==> config.mk <==
export PLATFORM = ihp-sg13g2
export DESIGN_NAME = frame_deserializer_valid_ready
export DESIGN_NICKNAME = d
export VERILOG_FILES = /design/src/rtl/frame_deserializer_valid_ready.sv
export SDC_FILE = /design/constraint.sdc
export NUM_CORES = 1
export LEC_CHECK = 0
export ABC_AREA = 1
export ABC_CLOCK_PERIOD_IN_PS = 2320
export BUFFER_PORTS_ARGS = -buffer_cell sg13g2_buf_1
export CELL_PAD_IN_SITES_DETAIL_PLACEMENT = 1
export CELL_PAD_IN_SITES_GLOBAL_PLACEMENT = 1
export CORE_MARGIN = 18
export CORE_UTILIZATION = 50
export CTS_CLUSTER_DIAMETER = 60
export DETAILED_ROUTE_END_ITERATION = 8
export PLACE_DENSITY = 0.83
export SETUP_SLACK_MARGIN = 0.4
export SYNTH_ARGS = -nofsm -noshare
export SYNTH_HDL_FRONTEND = slang
export SYNTH_SLANG_ARGS = --single-unit
==> constraint.sdc <==
create_clock -name clk -period 2.32 [get_ports clk]
set_input_delay 0.464 -clock clk [delete_from_list [all_inputs] [get_ports clk]]
set_output_delay 0.464 -clock clk [all_outputs]
set_load 0.05 [all_outputs]
==> src/rtl/frame_deserializer_valid_ready.sv <==
// Serial-to-parallel frame collector: gathers DEPTH words of WIDTH bits into
// one packed frame, double-buffered so upstream streams while downstream stalls.
module frame_deserializer_valid_ready #(
  parameter int unsigned WIDTH = 8,
  parameter int unsigned DEPTH = 4
) (
  input  logic                         clk,
  input  logic                         arstn,
  input  logic                         up_valid,
  output logic                         up_ready,
  input  logic [WIDTH-1:0]             up_data,
  output logic                         down_valid,
  input  logic                         down_ready,
  output logic [DEPTH-1:0][WIDTH-1:0]  down_data,
  output logic [1:0]                   frames_pending
);

  localparam int unsigned IDX_W = (DEPTH > 1) ? $clog2(DEPTH) : 1;
  localparam logic [IDX_W-1:0] LAST_IDX = IDX_W'(DEPTH - 1);

  logic [DEPTH-1:0][WIDTH-1:0] bank0;
  logic [DEPTH-1:0][WIDTH-1:0] bank1;
  logic [1:0]                  full;
  logic [1:0]                  full_nxt;
  logic                        wr_bank;
  logic                        rd_bank;
  logic [IDX_W-1:0]            wr_idx;
  logic                        push;
  logic                        pop;
  logic                        frame_done;

  // All handshake outputs are decoded from registered state only.
  assign up_ready       = ~full[wr_bank];
  assign down_valid     = full[rd_bank];
  assign down_data      = rd_bank ? bank1 : bank0;
  assign frames_pending = {1'b0, full[0]} + {1'b0, full[1]};

  assign push       = up_valid & up_ready;
  assign pop        = down_valid & down_ready;
  assign frame_done = push & (wr_idx == LAST_IDX);

  // Completion and pop always hit different banks, so both can apply at once.
  always_comb begin
    full_nxt = full;
    if (frame_done) full_nxt[wr_bank] = 1'b1;
    if (pop)        full_nxt[rd_bank] = 1'b0;
  end

  always_ff @(posedge clk or negedge arstn) begin
    if (!arstn) begin
      full    <= 2'b00;
      wr_bank <= 1'b0;
      rd_bank <= 1'b0;
      wr_idx  <= '0;
    end else begin
      full <= full_nxt;
      if (push) begin
        if (frame_done) begin
          wr_idx  <= '0;
          wr_bank <= ~wr_bank;
        end else begin
          wr_idx <= wr_idx + IDX_W'(1);
        end
      end
      if (pop) rd_bank <= ~rd_bank;
    end
  end

  // Frame storage carries no reset; contents are only observed when full.
  always_ff @(posedge clk) begin
    if (push) begin
      if (wr_bank) bank1[wr_idx] <= up_data;
      else         bank0[wr_idx] <= up_data;
    end
  end

endmodule

==> ihp-sg13g2_excerpts/config.mk <==
# From ihp-sg13g2/config.mk (excerpt)
# The design's config.mk overrides what is set with ?=.
export DONT_USE_CELLS += \
sg13g2_lgcp_1 \
sg13g2_sighold \
sg13g2_slgcp_1 \
sg13g2_dfrbp_2
export MIN_ROUTING_LAYER    ?= Metal2
export MAX_ROUTING_LAYER    ?= Metal5
==> ihp-sg13g2_excerpts/tech.lef <==
# From ihp-sg13g2/lef/sg13g2_tech.lef (excerpt)
LAYER Metal2
  TYPE ROUTING ;
  DIRECTION VERTICAL ;
  PITCH 0.48 ;
  WIDTH 0.20 ;
END Metal2
LAYER Metal3
  TYPE ROUTING ;
  DIRECTION HORIZONTAL ;
  PITCH 0.42 ;
  WIDTH 0.20 ;
END Metal3
LAYER Metal4
  TYPE ROUTING ;
  DIRECTION VERTICAL ;
  PITCH 0.48 ;
  WIDTH 0.20 ;
END Metal4
LAYER Metal5
  TYPE ROUTING ;
  DIRECTION HORIZONTAL ;
  PITCH 0.42 ;
  WIDTH 0.20 ;
END Metal5
# From ihp-sg13g2/lef/sg13g2_stdcell.lef (excerpt)
SITE CoreSite
  CLASS CORE ;
  SIZE 0.48 BY 3.78 ;
END CoreSite
==> ihp-sg13g2_excerpts/setRC.tcl <==
# From ihp-sg13g2/setRC.tcl (excerpt)
# Resistance in kohm and capacitance in pF, per um of wire. Final timing uses extracted values instead.
set_layer_rc -layer Metal2 -resistance 2.53519E-03 -capacitance 1.69121E-04
set_layer_rc -layer Metal3 -resistance 1.54329E-03 -capacitance 1.82832E-04
set_layer_rc -layer Metal4 -resistance 6.31424E-04 -capacitance 1.66454E-04
set_layer_rc -layer Metal5 -resistance 6.84051E-04 -capacitance 8.57431E-05
set_wire_rc -signal -resistance 2.07259E-03 -capacitance 1.73072E-04
set_wire_rc -clock -resistance 2.48603E-03 -capacitance 1.44812E-04
==> ihp-sg13g2_excerpts/cells.lib <==
/* Excerpt of the cell library that the flow read, with its values unchanged. It holds, for a
   selection of cell families, the type with the most total area after synthesis of the first run.
   Some cells of the worst setup path after synthesis of the first run are included. Some of that
   path's arcs have their delay table, with only the index points near the path's slews and loads.
   Everything else is left out. */
/* ihp-sg13g2/lib/sg13g2_stdcell_typ_1p20V_25C.lib */
library (sg13g2_stdcell_typ_1p20V_25C) {
  delay_model : table_lookup;
  capacitive_load_unit (1,pf);
  leakage_power_unit : "1pW";
  time_unit : "1ns";
  voltage_unit : "1V";
  nom_temperature : 25;
  nom_voltage : 1.2;
  operating_conditions (sg13g2_stdcell_typ_1p20V_25C) {
    process : 1;
    temperature : 25;
    voltage : 1.2;
  }
  lu_table_template (TIMING_DELAY_7x7ds1) {
    variable_1 : input_net_transition;
    variable_2 : total_output_net_capacitance;
  }
  cell (sg13g2_a21oi_1) {
    area : 9.072;
    cell_leakage_power : 114.477;
    pin (Y) {
      direction : "output";
      function : "!((A1*A2)+B1)";
    }
    pin (A1) {
      direction : "input";
      capacitance : 0.00301392;
      rise_capacitance : 0.00298592;
      fall_capacitance : 0.00304192;
    }
    pin (A2) {
      direction : "input";
      capacitance : 0.00304949;
      rise_capacitance : 0.00309582;
      fall_capacitance : 0.00300316;
    }
    pin (B1) {
      direction : "input";
      capacitance : 0.00287829;
      rise_capacitance : 0.0029488;
      fall_capacitance : 0.00280779;
    }
  }
  cell (sg13g2_buf_2) {
    area : 9.072;
    pin (X) {
      direction : "output";
      function : "A";
      timing () {
        related_pin : "A";
        timing_sense : positive_unate;
        timing_type : combinational;
        cell_fall (TIMING_DELAY_7x7ds1) {
          index_1 ("0.0186, 0.0966");
          index_2 ("0.001, 0.0468, 0.078");
          values ( \
            "0.0610477, 0.122568, 0.157706", \
            "0.0973287, 0.160149, 0.195372" \
          );
        }
      }
    }
    pin (A) {
      direction : "input";
      capacitance : 0.00261926;
      rise_capacitance : 0.002663;
      fall_capacitance : 0.00257552;
    }
  }
  cell (sg13g2_dfrbpq_1) {
    area : 48.9888;
    cell_leakage_power : 510.516;
    pin (Q) {
      direction : "output";
      function : "IQ";
      timing () {
        related_pin : "CLK";
        timing_sense : non_unate;
        timing_type : rising_edge;
        cell_fall (TIMING_DELAY_7x7ds1) {
          index_1 ("0.0186, 0.0966");
          index_2 ("0.001, 0.0234");
          values ( \
            "0.154285, 0.209118", \
            "0.191894, 0.246853" \
          );
        }
      }
    }
    pin (CLK) {
      direction : "input";
      capacitance : 0.00276968;
      rise_capacitance : 0.00296935;
      fall_capacitance : 0.00253673;
    }
    pin (D) {
      direction : "input";
      capacitance : 0.00141962;
      rise_capacitance : 0.00140953;
      fall_capacitance : 0.00142972;
    }
    pin (RESET_B) {
      direction : "input";
      capacitance : 0.00508666;
      rise_capacitance : 0.00509659;
      fall_capacitance : 0.00507838;
    }
    ff (IQ,IQN) {
      clear : "RESET_B'";
      clocked_on : "CLK";
      next_state : "D";
    }
  }
  cell (sg13g2_mux2_1) {
    area : 18.144;
    cell_leakage_power : 246.339;
    pin (X) {
      direction : "output";
      function : "(!S*A0)+(S*A1)";
    }
    pin (A0) {
      direction : "input";
      capacitance : 0.00278055;
      rise_capacitance : 0.00282301;
      fall_capacitance : 0.00273808;
    }
    pin (A1) {
      direction : "input";
      capacitance : 0.00288461;
      rise_capacitance : 0.0029269;
      fall_capacitance : 0.00284232;
    }
    pin (S) {
      direction : "input";
      capacitance : 0.00505031;
      rise_capacitance : 0.00509659;
      fall_capacitance : 0.00500403;
    }
  }
  cell (sg13g2_nand2_1) {
    area : 7.2576;
    cell_leakage_power : 81.2456;
    pin (Y) {
      direction : "output";
      function : "!(A*B)";
    }
    pin (A) {
      direction : "input";
      capacitance : 0.00288593;
      rise_capacitance : 0.00292764;
      fall_capacitance : 0.00284422;
    }
    pin (B) {
      direction : "input";
      capacitance : 0.00297812;
      rise_capacitance : 0.00309603;
      fall_capacitance : 0.0028602;
    }
  }
  cell (sg13g2_o21ai_1) {
    area : 9.072;
    cell_leakage_power : 126.64;
    pin (Y) {
      direction : "output";
      function : "!((A1+A2)*B1)";
      timing () {
        related_pin : "A1";
        timing_sense : negative_unate;
        timing_type : combinational;
        cell_rise (TIMING_DELAY_7x7ds1) {
          index_1 ("0.0186, 0.0966");
          index_2 ("0.039, 0.0648, 0.108");
          values ( \
            "0.330984, 0.508018, 0.804765", \
            "0.363672, 0.540956, 0.837477" \
          );
        }
      }
    }
    pin (A1) {
      direction : "input";
      capacitance : 0.00337155;
      rise_capacitance : 0.00346418;
      fall_capacitance : 0.00327892;
    }
    pin (A2) {
      direction : "input";
      capacitance : 0.0033406;
      rise_capacitance : 0.00352754;
      fall_capacitance : 0.00315366;
    }
    pin (B1) {
      direction : "input";
      capacitance : 0.00320963;
      rise_capacitance : 0.00329962;
      fall_capacitance : 0.00311964;
    }
  }
}
======== After elaboration in Yosys (flattened, before gate mapping) ========
Cells that the tools add are included.
W data, S select, Z words.
word-level totals
  output and inout port bits .............. 36
  word-level logic and storage cells ...... 52
  bits in registers ....................... 70
  input port bits ......................... 12
cells by class
  reductions and logical operators ........ 6
  eq/ne operators ......................... 1
  bitwise gates (word level) .............. 9
  order comparisons ....................... 6
  muxes and demuxes ....................... 16
  add/subtract/negate cells ............... 2
operators with widths
  cell                   number
  $bwmux W32             2
  $mux W32               1
  $demux W8 S2           1
  $mux W8                1
  $mux W1                6
  $mux W2                3
  $reduce_and A2 Y1      3
  $lt A1 B2 Y1 const B   2
  $and A1 B1 Y1          3
  $logic_and A1 B1 Y1    3
  $lt A2 B3 Y1 const B   1
  $not A1 Y1             3
  $add A1 B1 Y2          1
  $add A2 B1 Y2 const B  1
  $and A2 B2 Y2          1
  $demux W1 S1           2
  $eq A2 B2 Y1 const B   1
  $ge A1 B1 Y1 const B   2
  $ge A2 B1 Y1 const B   1
  $not A2 Y2             1
  $or A2 B2 Y2           1

======== Logic depth before layout (Yosys ltp) ========
Gate-level depths: netlist of the first run.
  depth after elaboration ................. 8
  mapped depth ............................ 8
  mapped depth without buffers ............ 6

======== Worst setup path before layout of the first run ========
Ideal clock, no wire load.
  kind .................................... register -> output
  from .................................... reg rd_bank
  to ...................................... out down_valid
  arrival time ............................ 0.830 ns
  cell stages (with the launch flop) ...... 4
  required time ........................... 1.856 ns
  setup slack ............................. 1.026 ns
  path buffers ............................ 2
  cells stage by stage .................... dfrbpq_1 > buf_2 > buf_2 > o21ai_1
between the ends
  longest elaborated chain between the ends .. 2
RTL lines
  what                                        RTL line  RTL
  start, declared                             26        logic rd_bank;
  start signal, assigned                      65        if (pop) rd_bank <= ~rd_bank;
  $mux W1 (not written as such) (2 in a row)  34        assign down_valid = full[rd_bank];
  end, declared                               12        output logic down_valid,
No other way between the ends. The select of a mux whose other input is x is not followed.

======== The excerpt's cells in the synthesized netlist of the first run ========
cells by type
  library cell                   number  total area (µm²)
  dfrbpq_1                       70      3429.2
  mux2_1                         32      580.6
  o21ai_1                        43      390.1
  nand2_1                        49      355.6
  a21oi_1                        20      181.4
  buf_2                          4       36.3
  types not in the excerpt (16)  79      767.5
  all cells                      297     5740.8

======== Cell delays on the worst setup path before layout of the first run ========
Ideal clock, no wire load.
launch
  kind .................................... register -> output
  clock arrival at the launching flip-flop .. 0.0000 ns
arc by arc
  library cell  timing arc  edges       slew at the input (ns)  output load (pF)  cell delay (ns)  arrival at the output (ns)
  dfrbpq_1      CLK->Q      rise->fall  0.0000                  0.0026            0.1492           0.1492
  buf_2         A->X        fall->fall  0.0190                  0.0336            0.1051           0.2543
  buf_2         A->X        fall->fall  0.0629                  0.0461            0.1430           0.3973
  o21ai_1       A1->Y       fall->rise  0.0814                  0.0500            0.4328           0.8301
at the end point
  arrival time ............................ 0.8301 ns
  required time ........................... 1.8560 ns
  setup slack ............................. 1.0259 ns

==> flow_metrics.py, run 1 <==
metrics = {
    "outcome": {
        "status": "finished with violations",
        "violations": "fanout limit",
    },
    "yosys": {
        "synth_top_area_share_pct": 59.73,
        "synth_most_common_cell": "dfrbpq_1",
        "yosysWarnings": 1,
        "syn_avg_cell_area_sq_um": 19.33,
        "synth.distinct_cells": 22,
        "yosysTopAreaCell": "dfrbpq_1",
        "synth-seq-cells": 70,
        "yosys-top-cells-count": "70 x dfrbpq_1, 49 x nand2_1, 43 x o21ai_1",
        "postSynthCellCount": 297,
        "synth_top_flop_cell": "dfrbpq_1",
        "ys_seq_area_share_pct": 59.73,
        "syn_area_sq_um": 5741,
        "synthTopCellsByArea": "dfrbpq_1 60%, mux2_1 10%, o21ai_1 6.8%",
    },
    "cts": {
        "hold_buffers": 0,
        "root_buffer": "buf_4",
        "cts_buffers": 17,
        "clockBufferDepth": 2,
        "clk_latency_ns": 0.33,
        "cts_tree": "built",
        "post-cts-setup-buffer-count": 0,
        "cts.sinks": 70,
        "htreeDepth": 4,
        "clk_pin_slew_worst_paths_ns": 0.03,
    },
    "power": {
        "p_int_mw": 3.577,
        "pwr-share-comb_pct": 35.1,
        "power_leakage_nw": 265.4,
        "netSwitchingFraction_pct": 34.13,
        "power_mw": 5.431,
        "clockPowerShare_pct": 16.1,
        "p_sw_mw": 1.854,
        "ir_drop_mv": 13.91,
        "power.density_nw_per_um2": 782.0,
        "power_frac_seq_pct": 48.8,
    },
    "routing": {
        "viasPerCell": 5.318,
        "wl_metal3_mm": 4.270,
        "dr_wl_metal4_um": 248,
        "dr.pass1.iters": 4,
        "wl_per_cell_um": 24.28,
        "wl_metal2_mm": 6.239,
        "drt_iter0_drc": 171,
        "drc": 0,
        "drtAntennaViolNets": 0,
        "vias": 2356,
        "drt-total-wl_mm": 10.76,
    },
    "global_routing": {
        "antenna_found_initial": 0,
        "grt_overflow": 0,
        "grt_pass1_wl_mm": 17.04,
        "grt_max_degree": 17,
        "grt_usage_pct": 7.817,
        "grt_pass1_vias": 2532,
    },
    "sta": {
        "finalHoldViolCount": 0,
        "timing.slew.headroom_pct": 87.31,
        "finalSetupViolCount": 0,
        "setup_tns_ns": 0,
        "fin_crit_sh_pct": 76.81,
        "tightest_slew_ns": 0.3182,
        "whs_ns": 0.2915,
        "drv_fanout": 1,
        "fmax_ghz": 0.5612,
        "rsz0062_at_grt": "no",
        "final_max_slew_viol_count": 0,
        "fin_skew_ns": 0.004312,
        "min_period_ns": 1.782,
    },
    "critical_path": {
        "endpoint": "down_data[5]",
        "cp-end-kind": "output pin",
        "critPathMaxFanout": 8,
        "reg2reg_slack_ns": 1.08,
        "cp-start-kind": "flip-flop",
        "crit_start": "rd_bank$_DFFE_PN0P_",
        "required_ns": 1.86,
        "ff2ff_path_depth": 6,
        "worstReg2RegStart": "full[1]$_DFF_PN0_",
        "r2r_end": "bank1[28]$_DFFE_PP_",
        "crit_arrival_ns": 1.32,
        "crit_type": "flip-flop to output pin",
    },
    "layout": {
        "fin_nets": 447,
        "finalInstanceArea_sq_um": 6946,
        "seq_area_sq_um": 3431,
        "layout-area-overhead-vs-synth_pct": 20.99,
        "fill_cells": 731,
        "multi_input_area_sq_um": 1985,
        "antennaDiodeCount": 0,
        "fin_util_pct": 61.58,
        "layout-drive-gt1-share_pct": 9.255,
    },
    "floorplanning": {
        "taps": 0,
        "die_h_um": 143.2,
        "initial_core_util_pct": 50.90,
        "core_area_sq_um": 11280,
        "dieWidth_um": 143.2,
        "dieArea_sq_um": 20490,
        "num_rows": 28,
        "io_pins": 48,
    },
    "placement": {
        "gp_congestion": 0.4752,
        "place.port_buffers": 47,
        "postPlaceCellArea_sq_um": 6496,
        "hpwl_mm": 8.016,
    },
    "job": {
        "drv_cap": 0,
    },
    "worst_hold_path": {
        "hold_path.class": "flip-flop to flip-flop",
    },
}
cell type report:
cell class	count	share of cell area, %
Inverter	19	1.672
Multi-Input combinational cell	194	28.58
Clock buffer	17	5.643
Timing Repair Buffer	69	7.236
Tie cell	64	6.688
Clock inverter	10	0.7837
Sequential cell	70	49.40
power by group through the flow:
stage	combinational (mW)	clock, mW	sequential, mW
2_1_floorplan	1.55	0	2.58
3_3_place_gp	1.87	0	2.64
3_5_place_dp	1.92	0	2.67
4_1_cts	1.94	0.890	2.66
5_1_grt	2.08	0.944	2.70
6_report	1.91	0.874	2.65
critical path, cell delays in order (launching register included):
cell      delay (ns)
dfrbpq_2        0.25
buf_2           0.15
buf_1           0.18
mux2_1          0.21
buf_1           0.19
through the flow:
stage / worst slack (ns) / instances
final: 0.5380 / 443
after floorplan: 1.026 / 360
after global placement: 0.8250 / 416
after global routing: 0.4298 / 443
after CTS: 0.4281 / 443
after detailed placement: 0.7585 / 416
layer usage:
metal / GRT usage (%) / vias up / share of wire (%)
Metal3: 10.95 / 33 / 40
Metal1: - / 1266 / -
Metal4: 0.3671 / 0 / 2.3
Metal2: 21.20 / 1057 / 58
Metal5: 0 / - / 0
placed cells by master (no fill, tap or decap), types with 2 or more instances in the layout:
master,synthesis,routed
buf_8,4,16
nand2_2,6,6
a21oi_1,20,20
a21oi_2,5,5
nor2_2,7,7
nand2_1,49,49
nand3_1,2,2
tiehi,1,64
buf_1,0,68
nor2_1,25,25
o21ai_1,43,43
mux2_1,32,32
inv_4,2,2
dfrbpq_1,70,69
inv_1,16,26
repair_timing:
item | CTS | global route
pin swaps | 0 | 0
endpoints found under the setup margin | 2 | 5
hold endpoints to repair | 0 | 0
resized for setup | 1 | 1
sequential cells by signal, indices dropped and copies added (netlist names):
name and cells:
full 2, rd_bank 1, bank0 32, wr_idx 2
wr_bank 1, bank1 32
worst min path at each step:
| stage | startpoint | end | slack, ns | cells past startpoint |
|---|---|---|---|---|
| floorplan | bank1[5]$_DFFE_PP_ | bank1[5]$_DFFE_PP_ | 0.27 | 2 |
| global placement | bank0[23]$_DFFE_PP_ | bank0[23]$_DFFE_PP_ | 0.28 | 2 |
| detailed placement | bank1[0]$_DFFE_PP_ | bank1[0]$_DFFE_PP_ | 0.28 | 2 |
| CTS | bank1[0]$_DFFE_PP_ | bank1[0]$_DFFE_PP_ | 0.29 | 2 |
| global route | bank0[10]$_DFFE_PP_ | bank0[10]$_DFFE_PP_ | 0.31 | 2 |
| finish | bank0[26]$_DFFE_PP_ | bank0[26]$_DFFE_PP_ | 0.29 | 2 |
cell families (layout without fill, tap and decap cells):
kind of cell,after synthesis,count (layout),share of synthesized area [%]
AOI/OAI and AO/OA,69,69,11.44
xor gates and xnor gates,2,2,0.5057
buffers and inverters,32,115,5.563
and+or+nand+nor,91,91,12.52
other,1,64,0.1264
DFF,70,70,59.73
muxes,32,32,10.11
Note: power is estimated with default switching activity, not from simulation.
==> inputs of run 2 (changes only) <==
--- a/config.mk
+++ b/config.mk
@@ -5,16 +5,16 @@
 export SDC_FILE = /design/constraint.sdc
 export NUM_CORES = 1
 export LEC_CHECK = 0
-export ABC_AREA = 1
-export ABC_CLOCK_PERIOD_IN_PS = 2320
+export ABC_AREA = 0
+export ABC_CLOCK_PERIOD_IN_PS = 1800
 export BUFFER_PORTS_ARGS = -buffer_cell sg13g2_buf_1
 export CELL_PAD_IN_SITES_DETAIL_PLACEMENT = 1
 export CELL_PAD_IN_SITES_GLOBAL_PLACEMENT = 1
 export CORE_MARGIN = 18
-export CORE_UTILIZATION = 50
+export CORE_UTILIZATION = 48
 export CTS_CLUSTER_DIAMETER = 60
 export DETAILED_ROUTE_END_ITERATION = 8
-export PLACE_DENSITY = 0.83
+export PLACE_DENSITY = 0.77
 export SETUP_SLACK_MARGIN = 0.4
 export SYNTH_ARGS = -nofsm -noshare
 export SYNTH_HDL_FRONTEND = slang
==> constraint.sdc (replaced) <==
create_clock -name clk -period 1.8 [get_ports clk]
set_input_delay 0.36 -clock clk [delete_from_list [all_inputs] [get_ports clk]]
set_output_delay 0.36 -clock clk [all_outputs]
set_load 0.05 [all_outputs]
==> run 2 against run 1 <==
  * The flow still finishes with violations (fanout limit)
  * Final area up 6.5%
  * Synthesized area is 0.88% lower
  * Clock skew decreased by 0.0015 ns
  * Combinational power is 62% higher
  * Worst hold slack gained 0.015 ns
  * Cell count down 19%
  * Core utilization grew 2.9 points
==> flow_metrics.py, run 2 <==
metrics = {
    "sta": {
        "timing.slew.headroom_pct": 80.56,
        "setup_tns_ns": 0,
        "fin_skew_ns": 0.002845,
        "tightest_slew_ns": 0.4875,
        "drv_fanout": 1,
        "fmax_ghz": 0.7236,
        "final_max_slew_viol_count": 0,
        "min_period_ns": 1.382,
        "finalHoldViolCount": 0,
        "fin_crit_sh_pct": 76.77,
        "rsz0062_at_grt": "yes",
        "finalSetupViolCount": 0,
        "fin_ws_ns": 0.4181,
    },
    "global_routing": {
        "metal2_usage_pct": 18.37,
        "grt_pass1_wl_mm": 15.59,
        "grt_max_degree": 17,
        "top_usage_layer": "Metal2",
        "grt_usage_pct": 6.950,
        "grt_pass1_vias": 2228,
        "grtUsagemetal4_pct": 0,
        "grt.metal3_usage_pct": 10.43,
        "grt_overflow": 0,
        "antenna_found_initial": 0,
    },
    "routing": {
        "drt-total-wl_mm": 10.01,
        "drt_iter0_drc": 68,
        "drc": 0,
        "vias": 1905,
        "dr.pass1.iters": 4,
        "drtAntennaViolNets": 0,
        "viasPerCell": 5.336,
        "wl_per_cell_um": 28.04,
    },
    "yosys": {
        "syn_avg_cell_area_sq_um": 26.97,
        "synth_most_common_cell": "mux2_1",
        "ys_seq_area_share_pct": 60.27,
        "synth.distinct_cells": 24,
        "postSynthCellCount": 211,
        "synth-seq-cells": 70,
        "synthTopCellsByArea": "dfrbpq_1 60%, mux2_1 31%, buf_8 1.2%",
        "synth_top_flop_cell": "dfrbpq_1",
        "yosys-top-cells-count": "98 x mux2_1, 70 x dfrbpq_1, 5 x buf_1",
        "synth_top_area_share_pct": 60.27,
        "yosysWarnings": 1,
        "yosysTopAreaCell": "dfrbpq_1",
        "syn_area_sq_um": 5690,
    },
    "placement": {
        "postPlaceCellArea_sq_um": 6457,
        "hpwl_mm": 7.116,
        "pre_cts_slack_ns": 0.4345,
        "place.port_buffers": 47,
        "gp_congestion": 0.4735,
        "dpl.cell_count": 324,
    },
    "layout": {
        "fill_cells": 634,
        "final_cells": 357,
        "antennaDiodeCount": 0,
        "multi_input_area_sq_um": 2112,
        "seq_area_sq_um": 3435,
        "largestRegisters": "bank0: 32 flops, bank1: 32 flops",
        "finalInstanceArea_sq_um": 7399,
        "fin_nets": 361,
        "layout_commonest_cell": "mux2_1",
        "layout-drive-gt1-share_pct": 19.33,
        "final_cell_mix": "98 x mux2_1, 67 x dfrbpq_1, 64 x tiehi",
        "layout-area-overhead-vs-synth_pct": 30.04,
    },
    "power": {
        "power.density_nw_per_um2": 1042,
        "ir_drop_mv": 10.51,
        "power_mw": 7.713,
        "power_leakage_nw": 284.3,
    },
    "worst_hold_path": {
        "hold_path.class": "input port to flip-flop",
        "hold_end": "wr_idx[0]$_DFFE_PN0P_",
        "hold_depth": 4,
        "hold_start": "up_valid",
    },
    "critical_path": {
        "critPathMaxFanout": 7,
        "reg2reg_slack_ns": 0.60,
        "worstReg2RegStart": "wr_idx[1]$_DFFE_PN0P_",
        "crit_family": "flip-flops",
        "cp-end-kind": "output pin",
        "crit_arrival_ns": 1.02,
        "cp-start-kind": "flip-flop",
        "crit_path_top_delay_cell": "dfrbpq_2",
        "required_ns": 1.44,
        "cpPeakStageDelay_ns": 0.28,
        "path_cells": "buf_8, mux2_1, buf_4",
        "r2r_end": "bank1[28]$_DFFE_PP_",
        "ff2ff_path_depth": 4,
        "critPathBufInv": 2,
        "crit_type": "flip-flop to output pin",
    },
    "floorplanning": {
        "dieArea_sq_um": 20990,
        "die_h_um": 144.9,
        "initial_core_util_pct": 49.56,
        "taps": 0,
        "io_pins": 48,
        "core_area_sq_um": 11480,
        "num_rows": 28,
        "dieWidth_um": 144.9,
    },
    "outcome": {
        "status": "finished with violations",
        "violations": "fanout limit",
    },
    "cts": {
        "cts.sinks": 70,
        "clk_latency_ns": 0.33,
        "clockBufferDepth": 2,
        "cts_tree": "built",
        "cts_buffers": 17,
        "htreeDepth": 4,
        "root_buffer": "buf_4",
        "clk_pin_slew_worst_paths_ns": 0.03,
    },
    "job": {
        "drv_cap": 0,
    },
}
[run 2: cell type report]
| class | instances | share of cell area (%) |
|---|---|---|
| Sequential cell | 70 | 46.42 |
| Multi-Input combinational cell | 127 | 28.54 |
| Timing Repair Buffer | 66 | 12.51 |
| Tie cell | 64 | 6.278 |
| Clock buffer | 17 | 5.297 |
| Clock inverter | 10 | 0.7357 |
| Inverter | 3 | 0.2207 |
[run 2: cells by family after synthesis]
kind of cell | synth area share (%)
mux | 31.25
flops | 60.27
simple gates | 4.401
buf+inv | 2.487
compound gates | 0.7015
xor+xnor | 0.7653
other cells | 0.1276
[run 2: routing by layer]
layer	routed length (um)	part of all wire (%)
Metal4	148	1.5
Metal5	0	0
Metal3	4059	41
Metal2	5802	58
[run 2: worst min-delay path: stages]
cell and delay [ns]:
buf_1 0.10, inv_1 0.05, nor2_1 0.04, xor2_1 0.05
[run 2: metrics by stage]
| step | hold WS, ns | utilization [%] |
|---|---|---|
| 6_report | 0.3066 | 64.44 |
| 5_1_grt | 0.3034 | 64.44 |
| 4_1_cts | 0.2709 | 61.11 |
| 3_5_place_dp | 0.3111 | 56.24 |
| 3_3_place_gp | 0.3079 | 56.24 |
| 2_1_floorplan | 0.2929 | - |
[run 2: how the worst max path moves through the flow]
stage                              from            endpoint  cells after the start
floorplan           rd_bank$_DFFE_PN0P_        down_data[0]                      3
global placement               up_valid  bank0[6]$_DFFE_PP_                      4
detailed placement             up_valid  bank0[4]$_DFFE_PP_                      4
CTS                 rd_bank$_DFFE_PN0P_        down_data[9]                      3
global route        rd_bank$_DFFE_PN0P_       down_data[21]                      3
finish              rd_bank$_DFFE_PN0P_        down_data[9]                      3
[run 2: what timing repair did]
item	in CTS	in global routing
gates resized for setup	48	52
gates cloned	0	0
hold buffers	0	0
endpoints found under the setup margin	33	33
setup buffers	0	6
[run 2: where the power goes]
part	switching (mW)	total (mW)	internal, mW
registers	0.328	3.50	3.17
clock network	0.431	1.12	0.686
logic	1.51	3.10	1.59
